===== src/rtl/uart_rx_deserializer.sv =====
// 8N1 UART receiver: synchronises the serial line, validates the start bit,
// samples each bit at mid-period and strobes the framed byte or a framing error.
module uart_rx_deserializer #(
  parameter int unsigned CLKS_PER_BIT = 434
) (
  input  logic       clk,
  input  logic       rst,
  input  logic       serial_dat_in,
  output logic [7:0] rx_data,
  output logic       rx_valid,
  output logic       frame_err,
  output logic       receiving
);

  localparam int unsigned     CNT_W    = $clog2(CLKS_PER_BIT);
  localparam logic [CNT_W-1:0] CNT_LAST = CNT_W'(CLKS_PER_BIT - 1);
  localparam logic [CNT_W-1:0] CNT_HALF = CNT_W'(CLKS_PER_BIT / 2 - 1);

  typedef enum logic [2:0] {
    S_IDLE,
    S_START,
    S_DATA,
    S_STOP,
    S_BREAK
  } state_t;

  state_t           state, state_nxt;
  logic             sync_q, line_s;
  logic [CNT_W-1:0] clk_cnt, cnt_nxt;
  logic [2:0]       bit_idx, idx_nxt;
  logic [7:0]       shift_reg, shift_nxt;
  logic [7:0]       data_nxt;
  logic             valid_nxt, ferr_nxt;

  // Both sync stages reset high so a reset never looks like a start bit.
  always_ff @(posedge clk) begin
    if (rst) begin
      sync_q <= 1'b1;
      line_s <= 1'b1;
    end else begin
      sync_q <= serial_dat_in;
      line_s <= sync_q;
    end
  end

  always_ff @(posedge clk) begin
    if (rst) begin
      state     <= S_IDLE;
      clk_cnt   <= '0;
      bit_idx   <= '0;
      shift_reg <= '0;
      rx_data   <= '0;
      rx_valid  <= 1'b0;
      frame_err <= 1'b0;
    end else begin
      state     <= state_nxt;
      clk_cnt   <= cnt_nxt;
      bit_idx   <= idx_nxt;
      shift_reg <= shift_nxt;
      rx_data   <= data_nxt;
      rx_valid  <= valid_nxt;
      frame_err <= ferr_nxt;
    end
  end

  always_comb begin
    state_nxt = state;
    cnt_nxt   = clk_cnt;
    idx_nxt   = bit_idx;
    shift_nxt = shift_reg;
    data_nxt  = rx_data;
    valid_nxt = 1'b0;
    ferr_nxt  = 1'b0;
    receiving = (state != S_IDLE);

    case (state)
      S_IDLE: begin
        if (!line_s) begin
          state_nxt = S_START;
          cnt_nxt   = '0;
        end
      end
      S_START: begin
        if (clk_cnt == CNT_HALF) begin
          cnt_nxt = '0;
          idx_nxt = '0;
          state_nxt = line_s ? S_IDLE : S_DATA;
        end else begin
          cnt_nxt = clk_cnt + 1'b1;
        end
      end
      S_DATA: begin
        if (clk_cnt == CNT_LAST) begin
          shift_nxt[bit_idx] = line_s;
          cnt_nxt = '0;
          if (bit_idx == 3'd7) state_nxt = S_STOP;
          else                 idx_nxt   = bit_idx + 1'b1;
        end else begin
          cnt_nxt = clk_cnt + 1'b1;
        end
      end
      S_STOP: begin
        if (clk_cnt == CNT_LAST) begin
          cnt_nxt = '0;
          if (line_s) begin
            data_nxt  = shift_reg;
            valid_nxt = 1'b1;
            state_nxt = S_IDLE;
          end else begin
            ferr_nxt  = 1'b1;
            state_nxt = S_BREAK;
          end
        end else begin
          cnt_nxt = clk_cnt + 1'b1;
        end
      end
      // A held-low line after a bad stop bit must not be mistaken for a new start.
      S_BREAK: begin
        if (line_s) state_nxt = S_IDLE;
      end
      default: state_nxt = S_IDLE;
    endcase
  end

endmodule

===== config.mk =====
export PLATFORM = ihp-sg13g2
export DESIGN_NAME = uart_rx_deserializer
export DESIGN_NICKNAME = d
export VERILOG_FILES = /design/src/rtl/uart_rx_deserializer.sv
export SDC_FILE = /design/constraint.sdc
export NUM_CORES = 1
export LEC_CHECK = 0
export ABC_AREA = 1
export BUFFER_PORTS_ARGS = -buffer_cell sg13g2_buf_4
export CAP_MARGIN = 20
export CORE_ASPECT_RATIO = 1.1
export CORE_MARGIN = 30
export CORE_UTILIZATION = 29
export CTS_BUF_LIST = sg13g2_buf_4
export DETAILED_ROUTE_END_ITERATION = 8
export REMOVE_ABC_BUFFERS = 1
export SLEW_MARGIN = 40
export SYNTH_ARGS = -nofsm -noshare
export SYNTH_HDL_FRONTEND = slang
export SYNTH_SLANG_ARGS = --single-unit

===== constraint.sdc =====
create_clock -name clk -period 1.2 [get_ports clk]
set_input_delay 0.24 -clock clk [delete_from_list [all_inputs] [get_ports clk]]
set_output_delay 0.24 -clock clk [all_outputs]
set_load 0.005 [all_outputs]

Word level (Yosys, flattened, before mapping)
Cells that the tools add are included.

Register bits after elaboration: 35. Bits in latches: 0. Bits in writable memories: 0. Memory bits (read-only): 0. Input port bits: 3. Output and inout port bits: 11. Logic and storage cells: 63. Memories kept: 0.

Add/subtract/negate cells: 2. $mul: 0. Div/mod/pow operators: 0. Magnitude comparators: 2. Equal/unequal tests: 14. Shift-type cells: 0. Multiplexer cells: 22. Bitwise logic cells: 2. Reduce and logical (&&, ||, !) cells: 12.

Operator list (count): 3-bit 2-to-1 mux (10); 9-bit 2-to-1 mux (3); 9-bit case mux with 3 select lines (1); 3-bit case mux with 5 select lines (1); 2-bit inequality test, second input constant (7); 9-bit by 1-bit adder with 9-bit output, second input constant (1); 9-bit by 8-bit == test with 1-bit output, second input constant (1); 9-bit == test, second input constant (1); 8-bit bitwise mux (1); 3-bit by 2-bit == test with 1-bit output, second input constant (2); 3-bit == test, second input constant (2); 3-bit case mux with 2 select lines (1); 6-bit AND reduction (1); 3-bit nonzero test (2); 3-bit by 4-bit < comparator with 1-bit output, second input constant (1); 2-bit AND reduction (2); 4-bit AND reduction (1); 3-bit by 1-bit adder with 3-bit output, second input constant (1); 1-bit demux with 3-bit select (1); 3-bit by 1-bit == test with 1-bit output, second input constant (1); 3-bit by 1-bit greater-or-equal comparator with 1-bit output, second input constant (1); 3-bit logical NOT (1); 1-bit 2-to-1 mux (3); 3-bit AND reduction (1); 6 further kinds (7).

Longest topological paths before layout
Gate-level depths: netlist of the first run.

Depth after elaboration: 5. Mapped depth: 11. Mapped depth without buffers: 11.

Worst setup path after synthesis of the first run
OpenSTA, ideal clock, no wires.

Path type: register to register. From: reg state[2]. To: reg shift_reg[0]. Setup time: 0.126 ns. Arrival time: 0.857 ns. Required time: 1.074 ns. Setup slack: 0.217 ns. Cell stages (with the launch flop): 7. Buffers on the path: 0. Clock period less this slack: 0.983 ns. Cells stage by stage: dfrbpq_1 -> nor3_2 -> inv_2 -> nor2_2 -> nor2b_2 -> a21oi_1 -> nor3_2.

Word-level cells in the longest chain between the ends: 2.

RTL lines: start: declaration (line 27) `state_t state, state_nxt;`; start signal: assignment (line 56) `state <= state_nxt;`; 3-bit by 2-bit == test with 1-bit output (line 76) `case (state)`; 2-bit AND reduction (no source line); end signal: assignment (line 59) `shift_reg <= shift_nxt;`; end: declaration (line 31) `logic [7:0] shift_reg, shift_nxt;`.

Every way passes these cells. A chain may end at the register's enable or synchronous reset.

Worst setup path in the final report of the first run
From: reg state[1]. To: reg shift_reg[0].

The elaborated chain is that of the path after synthesis.

==> flow_summary.ini, run 1 <==
[worst_setup_path]
cpPeakStageDelay_ns = 0.23
crit_path_frequent_cell = nor3_2
start_kind = flip-flop
worstSetupPathType = reg -> reg
rr_worst_depth = 7
cp_max_fo = 8
critPathRequiredTime_ns = 1.30
critPathCaptureType = flip-flop
crit_chain = inv_4 -> nor3_2 -> inv_2 -> nor2_2 -> nor2b_2 -> a21oi_1 -> nor3_2
cpMaxStageDelayCell = dfrbpq_2
crit_arrival_ns = 1.24

[routing]
drt-metal2-wl_mm = 3.30
dr.max_layer_used = Metal4
wl_metal3_mm = 2.60
drc = 0
dr_total_vias = 1652
finalWirelength_mm = 6.05
first_pass_iters = 4
drt-initial-drc-count = 95
drtAntennaViolNets = 0
routedWlPerCell_um = 19.0
post_drt_via_cell_ratio = 5.19
metal4_length_um = 140

[placed_design]
io_buffer_count = 13
pre_cts_ws_ns = 0.0685
place_hpwl_mm = 4.52
place.gp.congestion = 0.472
dpl_cell_area_um2 = 4010

[final_layout]
multi_input_area_um2 = 1580
mostFrequentLayoutCells = 40 x nand2_1, 35 x tiehi, 28 x inv_1, 28 x nor2_1, 28 x dfrbpq_1
num-fill-cells = 795
area_growth_pct = 21.5
fin_util = 0.360
final_nets = 318
drive_gt1_frac = 0.204
final_common_cell = nand2_1
largest_reg_flops = 9
final_cell_area_um2 = 4270
insertedDiodeCount = 0
seq_area_um2 = 1730

[global_route]
overflow = 0
antenna_found_initial = 0
grt_pass1_wl_mm = 9.66
grtUsageTotal = 0.0302
first_global_vias = 1606
grt_max_degree = 9

[timing]
layout_min_cycle_time_ns = 1.14
fin_setup_tns_ns = 0
worstMarginPinSlew_ns = 0.194
grt_setup_unrepaired = yes
fin_worst_skew_ns = 0.00862
setup_violations = 0
hold_viol = 0
slew_headroom = 0.923
drv_fanout = 0
clock.fmax_ghz = 0.881
final-max-slew-violation-count = 0
setup_slack_ns = 0.0645
fin_crit_sh = 0.946

[die]
nWellTaps = 0
initial_core_util = 0.296
die-area_um2 = 28900
ios = 14
rows = 30
core_area_um2 = 11900
die_h_um = 175
die-width_um = 165

[clock_tree]
cts_sinks = 35
htree_levels = 3
cts_buffers = 9
tritoncts = done
cts_root_buffer = buf_4
path_clk_slew_ns = 0.05
insertion_delay_ns = 0.23
cts_buffer_depth = 2

[flow_run]
cap_violations = 0

[logic_synthesis]
netlist_instances = 242
ys_seq_elements = 35
yosysWarnings = 1
synthesis.area_um2 = 3510
synth_area_per_cell_um2 = 14.5
synth_cell_type_count = 24
ys_seq_area_frac = 0.488

[power_and_ir_drop]
powerDensity_nw_per_um2 = 746
peakVddDrop_uv = 11600
power_leakage_nw = 485
p_total_mw = 3.19

[min_path]
whs_path_depth = 2
hold_path.class = in -> reg

[status]
status = completed
[per-layer routing]
| layer | track usage | vias up |
|---|---|---|
| Metal1 | - | 918 |
| Metal2 | 0.0789 | 705 |
| Metal3 | 0.0453 | 29 |
| Metal4 | 0 | 0 |
| Metal5 | 0 | - |
[power by group]
group	internal [mW]	switching (mW)
Combinational	0.338	0.511
Clock	0.287	0.291
Sequential	1.68	0.0745
[stage by stage]
step                instances  hold WS (ns)
floorplan                 271         0.253
global placement          297         0.256
detailed placement        297         0.258
CTS                       311         0.158
global route              318         0.152
finish                    318         0.171
[synthesized netlist by cell type]
master / n / share of area
a21o_1: 3 / 0.011
a21oi_1: 25 / 0.065
and2_1: 2 / 0.0052
and3_1: 4 / 0.014
buf_2: 3 / 0.0077
buf_4: 1 / 0.0041
buf_8: 1 / 0.0067
dfrbpq_1: 35 / 0.49
inv_1: 23 / 0.036
inv_2: 2 / 0.0041
inv_4: 3 / 0.0093
nand2_1: 41 / 0.085
nand2_2: 8 / 0.025
nand2b_1: 3 / 0.0077
nand3_1: 17 / 0.044
nor2_1: 30 / 0.062
nor2_2: 6 / 0.019
nor2b_1: 7 / 0.018
nor2b_2: 1 / 0.0036
nor3_1: 7 / 0.018
nor3_2: 6 / 0.028
o21ai_1: 10 / 0.026
tiehi: 1 / 0.0021
xnor2_1: 3 / 0.012
[path summary, 6_finish.rpt]
check,from,end,slack (ns)
hold / removal,serial_dat_in,sync_q,0.17
setup reg to reg,state[1],shift_reg[0],0.06
setup / recovery,state[1],shift_reg[0],0.06
hold reg to reg,sync_q,line_s,0.27
[cell type report]
type                    count  share of cell area
clock buffers               9              0.0306
clock inverters             5             0.00637
inverters                  28              0.0404
multi-input cells         173               0.371
flip-flops and latches     35               0.404
tie cells                  35              0.0595
repair buffers             33              0.0879
[repair_timing]
| item | in CTS | in global routing |
|---|---|---|
| endpoints found under the setup margin | 0 | 24 |
| setup buffers | 0 | 7 |
| resized for setup | 0 | 15 |
| hold buffers | 0 | 0 |
[cells by family (layout without fill, tap and decap cells)]
group | after synthesis | in the layout | share of synthesized area
simple gates | 132 | 132 | 0.329
xor+xnor | 3 | 3 | 0.0124
flops | 35 | 35 | 0.488
buf+inv | 33 | 75 | 0.0676
compound gates | 38 | 38 | 0.101
other cells | 1 | 35 | 0.00207
[critical path, delay by kind of cell (launching register included)]
family	cells	cell delay, ns
AND/OR/NAND/NOR	4	0.53
flip-flops	1	0.23
buffers and inverters	2	0.12
AO/OA/AOI/OAI	1	0.12
(Power assumes the default switching activity.)
==> run 2: changes to the inputs <==
- clock period: 1.2 -> 1.3 ns (I/O delays scaled with it)
==> run 2 against run 1 <==
Against the previous run:
- core utilization shrank 1.4 points
- setup slack gained 0.056 ns
- worst hold slack gained 0.019 ns
- sequential power shrank 9%
==> flow_summary.ini, run 2 (synthesis gave the netlist of run 1 again) <==
[power_and_ir_drop]
combPwrFrac = 0.254
seq_power_share = 0.564
peakVddDrop_uv = 6880
p_switching_mw = 0.771
p_int_mw = 2.09
sw_frac_of_total = 0.269
p_total_mw = 2.86
power_leakage_nw = 491
clkPwrFrac = 0.183
powerDensity_nw_per_um2 = 698

[final_layout]
mostFrequentLayoutCells = 41 x nand2_1, 35 x dfrbpq_1, 35 x tiehi
drive_gt1_frac = 0.163
final_common_cell = nand2_1
final_cell_area_um2 = 4100
largest_reg_flops = 9
final_nets = 306
insertedDiodeCount = 0
area_growth_pct = 16.8

[timing]
drv_fanout = 0
grt_setup_unrepaired = no
layout_min_cycle_time_ns = 1.18
hold_viol = 0
fin_crit_sh = 0.907
setup_violations = 0
fin_setup_tns_ns = 0
slew_headroom = 0.915
fin_worst_skew_ns = 0.00416
clock.fmax_ghz = 0.848
whs_ns = 0.190
setup_slack_ns = 0.121
worstMarginPinSlew_ns = 0.212
final-max-slew-violation-count = 0

[worst_setup_path]
r2r-end = shift_reg[6]
crit_chain = nor3_2 -> inv_2 -> nor2_2 -> nor2b_2 -> a21oi_1 -> nor3_2
crit_path_frequent_cell = nor3_2
worstSetupPathType = reg -> reg
start_kind = flip-flop
r2r_slack_ns = 0.12
crit_arrival_ns = 1.28
critPathRequiredTime_ns = 1.40
cp_max_fo = 8
crit_family = simple AND/OR/NAND/NOR gates
rr_worst_depth = 6
cpPeakStageDelay_ns = 0.26
rr_startpoint = state[2]
critPathCaptureType = flip-flop
cpMaxStageDelayCell = dfrbpq_1
cp_num_buf_inv = 1

[flow_run]
cap_violations = 0

[min_path]
hold_path.class = in -> reg
whs_path_depth = 2
hold_end = sync_q
hp-start = serial_dat_in

[clock_tree]
cts_root_buffer = buf_4
tritoncts = done
cts_setup_buffers = 0
htree_levels = 3
path_clk_slew_ns = 0.04
cts_buffers = 9
cts_buffer_depth = 2
insertion_delay_ns = 0.23
cts_sinks = 35
ctsHoldBuffers = 0

[die]
die-area_um2 = 28900
ios = 14
die_h_um = 175
die-width_um = 165
rows = 30
initial_core_util = 0.296
core_area_um2 = 11900
nWellTaps = 0

[routing]
drt-initial-drc-count = 55
drc = 0
finalWirelength_mm = 5.81
post_drt_via_cell_ratio = 5.13
dr_total_vias = 1571
first_pass_iters = 4
drtAntennaViolNets = 0
routedWlPerCell_um = 19.0

[placed_design]
dpl_cell_area_um2 = 3940
place.gp.congestion = 0.472
place_hpwl_mm = 4.48
pre_cts_ws_ns = 0.110
io_buffer_count = 13

[global_route]
first_global_vias = 1640
grtUsageTotal = 0.0297
top_usage_layer = Metal2
grt_max_degree = 9
use_metal2 = 0.0757
overflow = 0
antenna_found_initial = 0
use_metal4 = 0
grt_use_metal3 = 0.0460
grt_pass1_wl_mm = 9.44

[status]
status = completed
## run 2: changes by cell type in the layout (fill, tap and decap cells not counted), sizes merged
cell  previous run  this run
buf             42        30
## run 2: power groups by stage
stage	Combinational (mW)	Sequential [mW]	Clock [mW]
3_3_place_gp	0.728	1.63	0
5_1_grt	0.815	1.62	0.593
3_5_place_dp	0.730	1.63	0
4_1_cts	0.733	1.61	0.544
6_report	0.726	1.61	0.523
2_1_floorplan	0.559	1.62	0
## run 2: timing repair
| action | 4_1_cts | 5_1_grt |
|---|---|---|
| gates resized for setup | 0 | 2 |
| setup endpoints to repair | 0 | 5 |
| hold endpoints to repair | 0 | 0 |
## run 2: cell type report
class,count,area [um2]
Clock buffer,9,131
Clock inverter,5,27.2
Fill cell,810,7760
Inverter,28,172
Multi-Input combinational cell,173,1550
Sequential cell,35,1710
Tie cell,35,254
Timing Repair Buffer,21,250
## run 2: per-stage QoR
| step | util | instances |
|---|---|---|
| 2_1_floorplan | - | 271 |
| 3_5_place_dp | 0.332 | 292 |
| 6_report | 0.346 | 306 |
| 3_3_place_gp | 0.332 | 292 |
| 5_1_grt | 0.346 | 306 |
| 4_1_cts | 0.346 | 306 |
## run 2: how the worst max path moves through the flow
| stage | to | depth (start not counted) | from | slack [ns] |
|---|---|---|---|---|
| after floorplan | rx_data[0] | 6 | clk_cnt[0] | 0.22 |
| after global placement | rx_data[7] | 8 | clk_cnt[0] | 0.14 |
| after detailed placement | rx_data[7] | 8 | clk_cnt[0] | 0.11 |
| after CTS | rx_data[7] | 8 | clk_cnt[0] | 0.09 |
| after global routing | state[1] | 9 | state[2] | 0.005 |
| final | shift_reg[6] | 6 | state[2] | 0.12 |
## run 2: per-layer routing
metal | wire [um] | vias to the layer above
Metal1 | - | 898
Metal2 | 3340 | 667
Metal4 | 23 | 0
Metal5 | 0 | -
Metal3 | 2440 | 6
## run 2: worst register-to-register path, delay by kind of cell (launching register included)
kind	cells	stage delay, ns
simple gates	4	0.58
flops	1	0.26
compound gates	1	0.13
buf+inv	1	0.08
